**config.mk**
```make
export PLATFORM = ihp-sg13g2
export DESIGN_NAME = mips_dmem_responder
export DESIGN_NICKNAME = d
export VERILOG_FILES = /design/src/rtl/mips_mem_pkg.sv /design/src/rtl/mips_word_array.sv /design/src/rtl/mips_dmem_responder.sv
export SDC_FILE = /design/constraint.sdc
export NUM_CORES = 2
export LEC_CHECK = 0
export CAP_MARGIN = 20
export CORE_UTILIZATION = 58
export CTS_BUF_LIST = sg13g2_buf_4
export DETAILED_ROUTE_END_ITERATION = 6
export DONT_BUFFER_PORTS = 1
export PLACE_DENSITY = 0.92
export SYNTH_ARGS = -nofsm -noshare
export SYNTH_HDL_FRONTEND = slang
export SYNTH_HIERARCHICAL = 1
export SYNTH_SLANG_ARGS = --single-unit
```
**constraint.sdc**
```tcl
create_clock -name clk -period 1.7 [get_ports clk]
set_input_delay 0.255 -clock clk [delete_from_list [all_inputs] [get_ports clk]]
set_output_delay 0.255 -clock clk [all_outputs]
set_load 0.02 [all_outputs]
```
**src/rtl/mips_mem_pkg.sv**
```systemverilog
// Shared definitions for the MIPS memory-side responders (data memory now,
// instruction memory later): FSM encoding, word and wait-counter widths.
package mips_mem_pkg;

    localparam int WORD_W = 32;
    localparam int WAIT_W = 4;

    typedef enum logic [1:0] {
        ST_IDLE = 2'd0,
        ST_BUSY = 2'd1,
        ST_RESP = 2'd2
    } state_t;

    typedef struct packed {
        logic              we;
        logic [WORD_W-1:0] addr;
        logic [WORD_W-1:0] wdata;
    } mem_req_t;

endpackage

```
**src/rtl/mips_word_array.sv**
```systemverilog
// Word-addressed storage: synchronous write, combinational read, cleared by
// reset, with the low half of word 0 tapped out for observation.
module mips_word_array
    import mips_mem_pkg::*;
#(
    parameter int DEPTH_LOG2 = 6
) (
    input  logic                  clk,
    input  logic                  reset,
    input  logic                  we,
    input  logic [DEPTH_LOG2-1:0] idx,
    input  logic [WORD_W-1:0]     wdata,
    output logic [WORD_W-1:0]     rdata,
    output logic [15:0]           word0_lo
);

    localparam int DEPTH = 1 << DEPTH_LOG2;

    logic [WORD_W-1:0] mem [DEPTH];

    always_ff @(posedge clk) begin
        if (reset) begin
            for (int i = 0; i < DEPTH; i++) begin
                mem[i] <= '0;
            end
        end else if (we) begin
            mem[idx] <= wdata;
        end
    end

    assign rdata    = mem[idx];
    assign word0_lo = mem[0][15:0];

endmodule

```
**src/rtl/mips_dmem_responder.sv**
```systemverilog
// Data-memory responder for the MIPS core: one request at a time, a fixed
// number of wait states, then a response held until the core takes it.
module mips_dmem_responder
    import mips_mem_pkg::*;
#(
    parameter int DEPTH_LOG2  = 6,
    parameter int WAIT_CYCLES = 2
) (
    input  logic              clk,
    input  logic              reset,
    input  logic              req_valid,
    output logic              req_ready,
    input  logic              req_we,
    input  logic [WORD_W-1:0] req_addr,
    input  logic [WORD_W-1:0] req_wdata,
    output logic              rsp_valid,
    input  logic              rsp_ready,
    output logic [WORD_W-1:0] rsp_rdata,
    output logic              rsp_err,
    output logic [15:0]       test_value
);

    localparam logic [WAIT_W-1:0] WAIT_INIT = WAIT_W'(WAIT_CYCLES);
    localparam logic [WAIT_W-1:0] WAIT_LAST = WAIT_W'(1);
    localparam bit                ZERO_WAIT = (WAIT_CYCLES == 0);

    // Misaligned, or beyond the last stored word.
    function automatic logic addr_bad(input logic [WORD_W-1:0] addr);
        return (addr[1:0] != 2'b00) || ((addr >> (DEPTH_LOG2 + 2)) != '0);
    endfunction

    state_t                  state;
    logic [WAIT_W-1:0]       wait_cnt;
    mem_req_t                lat_req;
    mem_req_t                cur_req;
    logic                    handshake;
    logic                    commit;
    logic                    commit_err;
    logic                    mem_we;
    logic [DEPTH_LOG2-1:0]   word_idx;
    logic [WORD_W-1:0]       rd_word;

    assign handshake = (state == ST_IDLE) && req_valid && req_ready;

    // With no wait states the access commits in the accept cycle, so it must
    // use the live request rather than the latched copy.
    always_comb begin
        cur_req = lat_req;
        if (ZERO_WAIT) begin
            cur_req = {req_we, req_addr, req_wdata};
        end
    end

    assign commit     = ZERO_WAIT ? handshake
                                  : ((state == ST_BUSY) && (wait_cnt == WAIT_LAST));
    assign commit_err = addr_bad(cur_req.addr);
    assign word_idx   = cur_req.addr[DEPTH_LOG2+1:2];
    assign mem_we     = commit && cur_req.we && !commit_err;

    mips_word_array #(
        .DEPTH_LOG2 (DEPTH_LOG2)
    ) u_array (
        .clk      (clk),
        .reset    (reset),
        .we       (mem_we),
        .idx      (word_idx),
        .wdata    (cur_req.wdata),
        .rdata    (rd_word),
        .word0_lo (test_value)
    );

    always_ff @(posedge clk) begin
        if (reset) begin
            state     <= ST_IDLE;
            wait_cnt  <= '0;
            req_ready <= 1'b0;
            rsp_valid <= 1'b0;
            rsp_rdata <= '0;
            rsp_err   <= 1'b0;
        end else begin
            case (state)
                ST_IDLE: begin
                    req_ready <= 1'b1;
                    if (handshake) begin
                        lat_req   <= {req_we, req_addr, req_wdata};
                        req_ready <= 1'b0;
                        if (ZERO_WAIT) begin
                            state <= ST_RESP;
                        end else begin
                            state    <= ST_BUSY;
                            wait_cnt <= WAIT_INIT;
                        end
                    end
                end
                ST_BUSY: begin
                    wait_cnt <= wait_cnt - WAIT_LAST;
                    if (wait_cnt == WAIT_LAST) begin
                        state <= ST_RESP;
                    end
                end
                ST_RESP: begin
                    if (rsp_ready) begin
                        state     <= ST_IDLE;
                        req_ready <= 1'b1;
                        rsp_valid <= 1'b0;
                        rsp_rdata <= '0;
                        rsp_err   <= 1'b0;
                    end
                end
                default: begin
                    state     <= ST_IDLE;
                    req_ready <= 1'b0;
                end
            endcase

            // Response is captured from the same cycle the access commits.
            if (commit) begin
                rsp_valid <= 1'b1;
                rsp_err   <= commit_err;
                rsp_rdata <= (commit_err || cur_req.we) ? '0 : rd_word;
            end
        end
    end

endmodule

```
**ihp-sg13g2_excerpts/config.mk**
```make
# Some lines of ihp-sg13g2/config.mk
# A value set with ?= is a default, which the design's own settings replace.
export DONT_USE_CELLS += \
sg13g2_lgcp_1 \
sg13g2_sighold \
sg13g2_slgcp_1 \
sg13g2_dfrbp_2
export IO_PLACER_V ?= Metal2
export IO_PLACER_H ?= Metal3
export CORE_MARGIN ?= 17.5
export PLACE_DENSITY ?= 0.65
export MIN_ROUTING_LAYER    ?= Metal2
export MAX_ROUTING_LAYER    ?= Metal5
```
**ihp-sg13g2_excerpts/tech.lef**
```lef
# Some lines of ihp-sg13g2/lef/sg13g2_tech.lef
LAYER Metal1
  TYPE ROUTING ;
  DIRECTION HORIZONTAL ;
  PITCH 0.42 ;
  WIDTH 0.16 ;
END Metal1
LAYER Metal2
  TYPE ROUTING ;
  DIRECTION VERTICAL ;
  PITCH 0.48 ;
  WIDTH 0.20 ;
END Metal2
LAYER Metal3
  TYPE ROUTING ;
  DIRECTION HORIZONTAL ;
  PITCH 0.42 ;
  WIDTH 0.20 ;
END Metal3
LAYER Metal4
  TYPE ROUTING ;
  DIRECTION VERTICAL ;
  PITCH 0.48 ;
  WIDTH 0.20 ;
END Metal4
LAYER Metal5
  TYPE ROUTING ;
  DIRECTION HORIZONTAL ;
  PITCH 0.42 ;
  WIDTH 0.20 ;
END Metal5
# Some lines of ihp-sg13g2/lef/sg13g2_stdcell.lef
SITE CoreSite
  CLASS CORE ;
  SIZE 0.48 BY 3.78 ;
END CoreSite
```
**ihp-sg13g2_excerpts/setRC.tcl**
```tcl
# Some lines of ihp-sg13g2/setRC.tcl
# kohm/um and pF/um, for estimates until the routed wires are extracted.
set_layer_rc -layer Metal2 -resistance 2.53519E-03 -capacitance 1.69121E-04
set_layer_rc -layer Metal3 -resistance 1.54329E-03 -capacitance 1.82832E-04
set_layer_rc -layer Metal4 -resistance 6.31424E-04 -capacitance 1.66454E-04
set_layer_rc -layer Metal5 -resistance 6.84051E-04 -capacitance 8.57431E-05
set_wire_rc -signal -resistance 2.07259E-03 -capacitance 1.73072E-04
set_wire_rc -clock -resistance 2.48603E-03 -capacitance 1.44812E-04
```
**ihp-sg13g2_excerpts/cells.lib**
```liberty
/* Excerpt of the cell library that the flow read, with its values unchanged. It holds, for a
   selection of cell families, the type with the most total area after synthesis. It also covers
   part of the worst setup path after synthesis. Delay tables are given for some arcs of that path,
   cut to the rows and columns near its slews and loads. Of an arc's conditions, only those that set
   its delay on the path are kept. Further tables are examples, with their first few index points
   only. Everything else is left out. */
/* ihp-sg13g2/lib/sg13g2_stdcell_typ_1p20V_25C.lib */
library (sg13g2_stdcell_typ_1p20V_25C) {
  delay_model : table_lookup;
  capacitive_load_unit (1,pf);
  leakage_power_unit : "1pW";
  time_unit : "1ns";
  voltage_unit : "1V";
  input_threshold_pct_fall : 50;
  input_threshold_pct_rise : 50;
  nom_temperature : 25;
  nom_voltage : 1.2;
  output_threshold_pct_fall : 50;
  output_threshold_pct_rise : 50;
  slew_lower_threshold_pct_fall : 20;
  slew_lower_threshold_pct_rise : 20;
  slew_upper_threshold_pct_fall : 80;
  slew_upper_threshold_pct_rise : 80;
  operating_conditions (sg13g2_stdcell_typ_1p20V_25C) {
    process : 1;
    temperature : 25;
    voltage : 1.2;
  }
  lu_table_template (TIMING_DELAY_7x7ds1) {
    variable_1 : input_net_transition;
    variable_2 : total_output_net_capacitance;
  }
  power_lut_template (passive_POWER_7x1ds1) {
    variable_1 : input_transition_time;
  }
  cell (sg13g2_and4_1) {
    area : 14.5152;
    pin (X) {
      direction : "output";
      function : "(A*B*C*D)";
      timing () {
        related_pin : "D";
        timing_sense : positive_unate;
        timing_type : combinational;
        cell_rise (TIMING_DELAY_7x7ds1) {
          index_1 ("0.0966, 0.174");
          index_2 ("0.001, 0.0234, 0.039");
          values ( \
            "0.167619, 0.250848, 0.296248", \
            "0.188147, 0.272422, 0.317811" \
          );
        }
      }
    }
    pin (A) {
      direction : "input";
      capacitance : 0.00236977;
      rise_capacitance : 0.0023564;
      fall_capacitance : 0.00238314;
    }
    pin (B) {
      direction : "input";
      capacitance : 0.00249579;
      rise_capacitance : 0.00253026;
      fall_capacitance : 0.00246131;
    }
    pin (C) {
      direction : "input";
      capacitance : 0.00249119;
      rise_capacitance : 0.00253497;
      fall_capacitance : 0.00244741;
    }
    pin (D) {
      direction : "input";
      capacitance : 0.00249915;
      rise_capacitance : 0.00255237;
      fall_capacitance : 0.00244592;
    }
  }
  cell (sg13g2_buf_8) {
    area : 23.5872;
    pin (X) {
      direction : "output";
      function : "A";
      timing () {
        related_pin : "A";
        timing_sense : positive_unate;
        timing_type : combinational;
        cell_rise (TIMING_DELAY_7x7ds1) {
          index_1 ("0.0186, 0.0966");
          index_2 ("0.001, 0.1872, 0.312");
          values ( \
            "0.0558704, 0.128711, 0.172578", \
            "0.0936785, 0.167695, 0.211413" \
          );
        }
      }
    }
    pin (A) {
      direction : "input";
      capacitance : 0.00856578;
      rise_capacitance : 0.00870885;
      fall_capacitance : 0.00842272;
    }
  }
  cell (sg13g2_dfrbpq_1) {
    area : 48.9888;
    cell_leakage_power : 510.516;
    pin (Q) {
      direction : "output";
      function : "IQ";
    }
    pin (CLK) {
      direction : "input";
      capacitance : 0.00276968;
      rise_capacitance : 0.00296935;
      fall_capacitance : 0.00253673;
      internal_power () {
        rise_power (passive_POWER_7x1ds1) {
          index_1 ("0.0186, 0.0966");
          values ( \
            "0.0110468, 0.0106605" \
          );
        }
      }
    }
    pin (D) {
      direction : "input";
      capacitance : 0.00141962;
      rise_capacitance : 0.00140953;
      fall_capacitance : 0.00142972;
    }
    pin (RESET_B) {
      direction : "input";
      capacitance : 0.00508666;
      rise_capacitance : 0.00509659;
      fall_capacitance : 0.00507838;
    }
    ff (IQ,IQN) {
      clear : "RESET_B'";
      clocked_on : "CLK";
      next_state : "D";
    }
  }
  cell (sg13g2_nand2_2) {
    area : 10.8864;
    pin (Y) {
      direction : "output";
      function : "!(A*B)";
      timing () {
        related_pin : "B";
        timing_sense : negative_unate;
        timing_type : combinational;
        cell_fall (TIMING_DELAY_7x7ds1) {
          index_1 ("0.0186, 0.0966");
          index_2 ("0.001, 0.0468");
          values ( \
            "0.0335398, 0.133185", \
            "0.0573555, 0.170153" \
          );
        }
      }
    }
    pin (A) {
      direction : "input";
      capacitance : 0.00559162;
      rise_capacitance : 0.00568422;
      fall_capacitance : 0.00549903;
    }
    pin (B) {
      direction : "input";
      capacitance : 0.00571313;
      rise_capacitance : 0.00595231;
      fall_capacitance : 0.00547395;
    }
  }
  cell (sg13g2_nand2b_1) {
    area : 9.072;
    cell_leakage_power : 128.618;
    pin (Y) {
      direction : "output";
      function : "!(!A_N*B)";
    }
    pin (A_N) {
      direction : "input";
      capacitance : 0.00224218;
      rise_capacitance : 0.0022721;
      fall_capacitance : 0.00221226;
    }
    pin (B) {
      direction : "input";
      capacitance : 0.00302537;
      rise_capacitance : 0.00314371;
      fall_capacitance : 0.00290704;
    }
  }
  cell (sg13g2_nor2b_1) {
    area : 9.072;
    pin (Y) {
      direction : "output";
      function : "!(A+!B_N)";
      timing () {
        related_pin : "B_N";
        timing_sense : positive_unate;
        timing_type : combinational;
        cell_rise (TIMING_DELAY_7x7ds1) {
          index_1 ("0.0186, 0.0966");
          index_2 ("0.001, 0.0234");
          values ( \
            "0.0718906, 0.203199", \
            "0.105429, 0.236985" \
          );
        }
      }
    }
    pin (A) {
      direction : "input";
      capacitance : 0.00292348;
      rise_capacitance : 0.00299738;
      fall_capacitance : 0.00284958;
    }
    pin (B_N) {
      direction : "input";
      capacitance : 0.00226593;
      rise_capacitance : 0.00229613;
      fall_capacitance : 0.00223574;
    }
  }
  cell (sg13g2_o21ai_1) {
    area : 9.072;
    cell_leakage_power : 126.64;
    pin (Y) {
      direction : "output";
      function : "!((A1+A2)*B1)";
      timing () {
        related_pin : "B1";
        timing_sense : negative_unate;
        timing_type : combinational;
        when : "(!A1 * A2)";
        cell_rise (TIMING_DELAY_7x7ds1) {
          index_1 ("0.0186, 0.0966, 0.174");
          index_2 ("0.001, 0.0234");
          values ( \
            "0.0262113, 0.103863", \
            "0.049992, 0.147256", \
            "0.0625123, 0.18345" \
          );
        }
      }
    }
    pin (A1) {
      direction : "input";
      capacitance : 0.00337155;
      rise_capacitance : 0.00346418;
      fall_capacitance : 0.00327892;
    }
    pin (A2) {
      direction : "input";
      capacitance : 0.0033406;
      rise_capacitance : 0.00352754;
      fall_capacitance : 0.00315366;
    }
    pin (B1) {
      direction : "input";
      capacitance : 0.00320963;
      rise_capacitance : 0.00329962;
      fall_capacitance : 0.00311964;
    }
  }
}
```
# Use of the excerpt's cells after synthesis
# synth_cell_usage
lib_cell	n	area_um2
dfrbpq_1	2154	105521.9
o21ai_1	2253	20439.2
nand2b_1	2068	18760.9
buf_8	498	11746.4
nand2_2	108	1175.7
nor2b_1	9	81.6
and4_1	5	72.6
other types (31)	4497	50073.4
total	11592	207871.8

# Worst setup path after synthesis, arc by arc
# OpenSTA, ideal clock, no wires.
# synth_path_start
path_kind	register -> register
launch_clk_at_ns	0.0000
# synth_path_arcs
lib_cell	pins	edges	input_transition_ns	fanout	load_cap_pF	arc_delay_ns
dfrbpq_1	CLK->Q	rise->fall	0.0000	2	0.0058	0.1570
nor4_1	A->Y	fall->rise	0.0281	1	0.0026	0.1375
and4_1	D->X	rise->rise	0.1068	2	0.0056	0.1876
and2_1	A->X	rise->rise	0.0498	2	0.0060	0.0946
and4_1	C->X	rise->rise	0.0389	1	0.0023	0.1479
nor2b_1	B_N->Y	rise->rise	0.0367	1	0.0039	0.0965
buf_4	A->X	rise->rise	0.0521	8	0.0390	0.1201
nand3_1	C->Y	rise->fall	0.0562	1	0.0036	0.0852
buf_4	A->X	fall->fall	0.0564	8	0.0437	0.1104
nor2_2	B->Y	fall->rise	0.0483	2	0.0126	0.0768
buf_8	A->X	rise->rise	0.0735	9	0.0559	0.1042
buf_8	A->X	rise->rise	0.0430	10	0.0595	0.0907
nand2_2	B->Y	rise->fall	0.0436	1	0.0031	0.0460
o21ai_1	B1->Y	fall->rise	0.0464	1	0.0014	0.0362
# synth_path_end
arrival_time_ns	1.4905
required_ns	1.5733
setup_slack_ns	0.0828

==> summary.md <==
| Metric | Value |
|---|---|
| Status | `finished, violations left` |
| Failing checks | `DRC, fanout limit, setup timing` |
| Final min period | `approximately 2.8 ns` |
| Clk sinks | `between 2,000 and 2,500` |
| Placed Cells incl. Taps | `between 10,000 and 15,000` |
| Library cells used by synthesis | `38` |
| Commonest cells in the netlist | `2,253 x o21ai_1, 2,154 x dfrbpq_1, 2,068 x nand2b_1, 2,005 x nand2_1, 498 x buf_8` |
| Critical Path, Cell by Cell | `dlygate4sd3_1, buf_8, buf_1, buf_1, buf_1, buf_1, nor2b_2, buf_8, nand2_2, buf_2, buf_4, nor2_2, buf_8, buf_16, buf_8, o21ai_1` |
| Tap Cells | `0` |
| Drt initial violations | `a little under 30,000` |
| Area Overhead vs Synth | `24.5%` |
| Synth Register Bits | `~2,200` |
| Post-Layout Cell Count | `roughly 16,000` |
| Die Width | `roughly 630 µm` |
| Max-fanout violation count | `6` |
| Share of layout cells above drive strength 1 | `0.163` |
| Skew final | `around 0.066 ns` |
| I/O Pins | `120` |
| Latest clock arrival within the worst-skew pair | `0.86 ns` |
| Max Slew Vio Count | `0` |
| Setup_tns | `-1607.54 ns` |
| Core footprint | `357,000 µm²` |
| Yosys warning count | `4` |
| Root Buffer | `buf_4` |
| Peak VDD IR | `roughly 15 mV` |
| Mapped cell area | `around 210,000 µm²` |
| IO Port Bufs | `0` |
| Syn avg cell area | `~18 µm²` |
| Total detailed-routing wirelength | `923,000 µm` |
| Number of max-cap violations | `0` |
| Clock-pin slew on the worst setup and hold paths | `~0.08 ns` |
| Post-synth top area share | `0.508` |
| Startpoint types | `input port` |
| Synth Instances | `around 12,000` |
| Critical path type | `input port to flop` |
| First-pass GRT wire length | `1,080,000 µm` |
| Die area | `402,000 µm²` |
| Final instance area | `about 260,000 µm²` |
| Initial antenna violation count | `2` |
| Largest stage delay on the critical path | `around 0.82 ns` |
| Largest net degree at the start of global routing | `289` |
| Routability congestion estimate | `0.547` |
| Routed Antenna Nets | `0` |
| CTS tree | `done` |
| Most common cell in the netlist | `o21ai_1` |
| F_max | `between 300 and 400 MHz` |
| Hold slack | `around 0.26 ns` |
| Placed cell area | `~230,000 µm²` |
| Worst Hold Class | `input port to flop` |
| Synth area leader | `dfrbpq_1` |
| Floorplan row count | `approximately 160` |
| Critical Path Slowest Stage Cell | `dlygate4sd3_1` |
| CTS H-Tree Depth | `6` |
| Unrepaired setup endpoints after global routing | `true` |
| Setup ws final | `-1.12 ns` |
| Final number of setup-violating endpoints | `2,126` |
| Crit share post-route | `1.66` |
| Slew at the pin with the worst max-slew slack | `approximately 1.1 ns` |
| Via/cell ratio | `slightly below 9` |
| Vias in the first global route | `between 100k and 150k` |
| Worst rel slew slack | `0.557` |
| Via count | `141,000` |
| Layout fillers | `between 10,000 and 15,000` |
| Leak | `9100 nW` |
| Post-DP HPWL | `approximately 440,000 µm` |
| Residual DRC | `48` |
| Diode count | `0` |
| Max Buffers Root-to-Sink | `4` |
| WP data arrival | `~3.4 ns` |
| Final nets | `about 16,000` |
| Final-report hold violation count | `0` |
| Pre-antenna DRT Iters | `7` |
| CP max FO | `8` |
| Crit end category | `flop` |
| Register area share after synthesis | `0.508` |
| Num CTS Buffers | `448` |
| Initial core utilization | `0.582` |
| Worst EP required | `between 2 and 2.5 ns` |
| Grt ovf | `0` |
| Power Dens Cells | `495 nW/µm²` |
| Dominant synthesized flop cell | `dfrbpq_1` |
| Height of the die | `roughly 630 µm` |
| Avg WL per Cell | `57.3 µm` |
| Top post-synthesis cells by area | `dfrbpq_1 51%, o21ai_1 9.8%, nand2b_1 9.0%, nand2_1 7.0%, buf_8 5.7%` |
| Total GRT Usage | `0.240` |
[layer usage]
metal / track usage / vias to the layer above / wire length, µm
Metal5: 0.00693 / - / 36900
Metal4: 0.151 / 5802 / 289000
Metal3: 0.304 / 25200 / 296000
Metal2: 0.532 / 62100 / 300000
Metal1: - / 47800 / -
[state kept, by name, indices dropped and copies added, names as in the netlist]
register and cells:
req_ready 1, u_array/mem 2048, wait_cnt 4, rsp_rdata 32, state 2, rsp_valid 1, cur_req 65, rsp_err 1
[path summary, 6_finish.rpt]
path	end	cells after the start	slack, ns	startpoint
max	u_array/mem[26][28]	16	-1.12	reset
min	cur_req[53]	3	0.26	req_addr[21]
max reg2reg	u_array/mem[26][28]	16	-1.09	cur_req[42]
min reg2reg	u_array/mem[52][8]	2	0.30	u_array/mem[52][8]
[critical path, delay by kind of cell]
| kind | cells | cell delay, ns |
|---|---|---|
| AOI/OAI and AO/OA | 1 | 0.37 |
| buffers and inverters | 12 | 2.39 |
| and+or+nand+nor | 3 | 0.24 |
[cell families after synthesis]
kind of cell           synth area share
and+or+nand+nor                   0.182
AOI/OAI and AO/OA                 0.138
DFF                               0.508
buffers and inverters             0.101
muxes                            0.0716
other                         0.0000698
[power by group]
group / internal (mW) / switching [mW] / total (mW)
registers: 68.7 / 0.937 / 69.6
logic: 12.6 / 19.0 / 31.6
clock network: 10.6 / 16.4 / 27.0
total: 91.9 / 36.3 / 128
[cells in the final DEF (no fill, tap or decap), drive strengths merged]
master	instances
nor3	4
and3	8
nor2b	12
buf	3312
a21o	33
or3	8
nand2	2113
o21ai	2253
nor2	166
a22oi	347
nand3b	1
a21oi	141
and2	35
and4	5
nand4	19
mux4	196
nand2b	2069
nor4	7
or2	11
dfrbpq	2154
dlygate4sd3	145
or4	11
tiehi	2154
inv	256
a221oi	195
mux2	409
nand3	54
[timing repair]
item,in CTS,in global routing
hold endpoints to repair,91,26
pin swaps,99,88
hold buffers,134,14
gates resized for setup,536,617
cloned,0,0
setup buffers,145,206
setup endpoints to repair,2080,2101
[through the flow]
step	power [mW]	util	worst slack, ns
detailed placement	95.2	0.657	-1.07
finish	128	0.725	-1.12
global route	128	0.725	-0.966
floorplan	84.9	-	0.0828
global placement	94.7	0.657	-0.929
CTS	120	0.703	-0.629
[final cells by class]
class	instances	area [µm²]	area share
clock inverter	210	1310	0.00505
clock buffer	465	6750	0.0261
multi-input combinational	8097	82600	0.319
sequential	2154	106000	0.408
inverter	46	296	0.00114
timing repair buffer	2992	46800	0.181
tie	2154	15600	0.0604
Note: power is estimated with default switching activity, not from simulation.
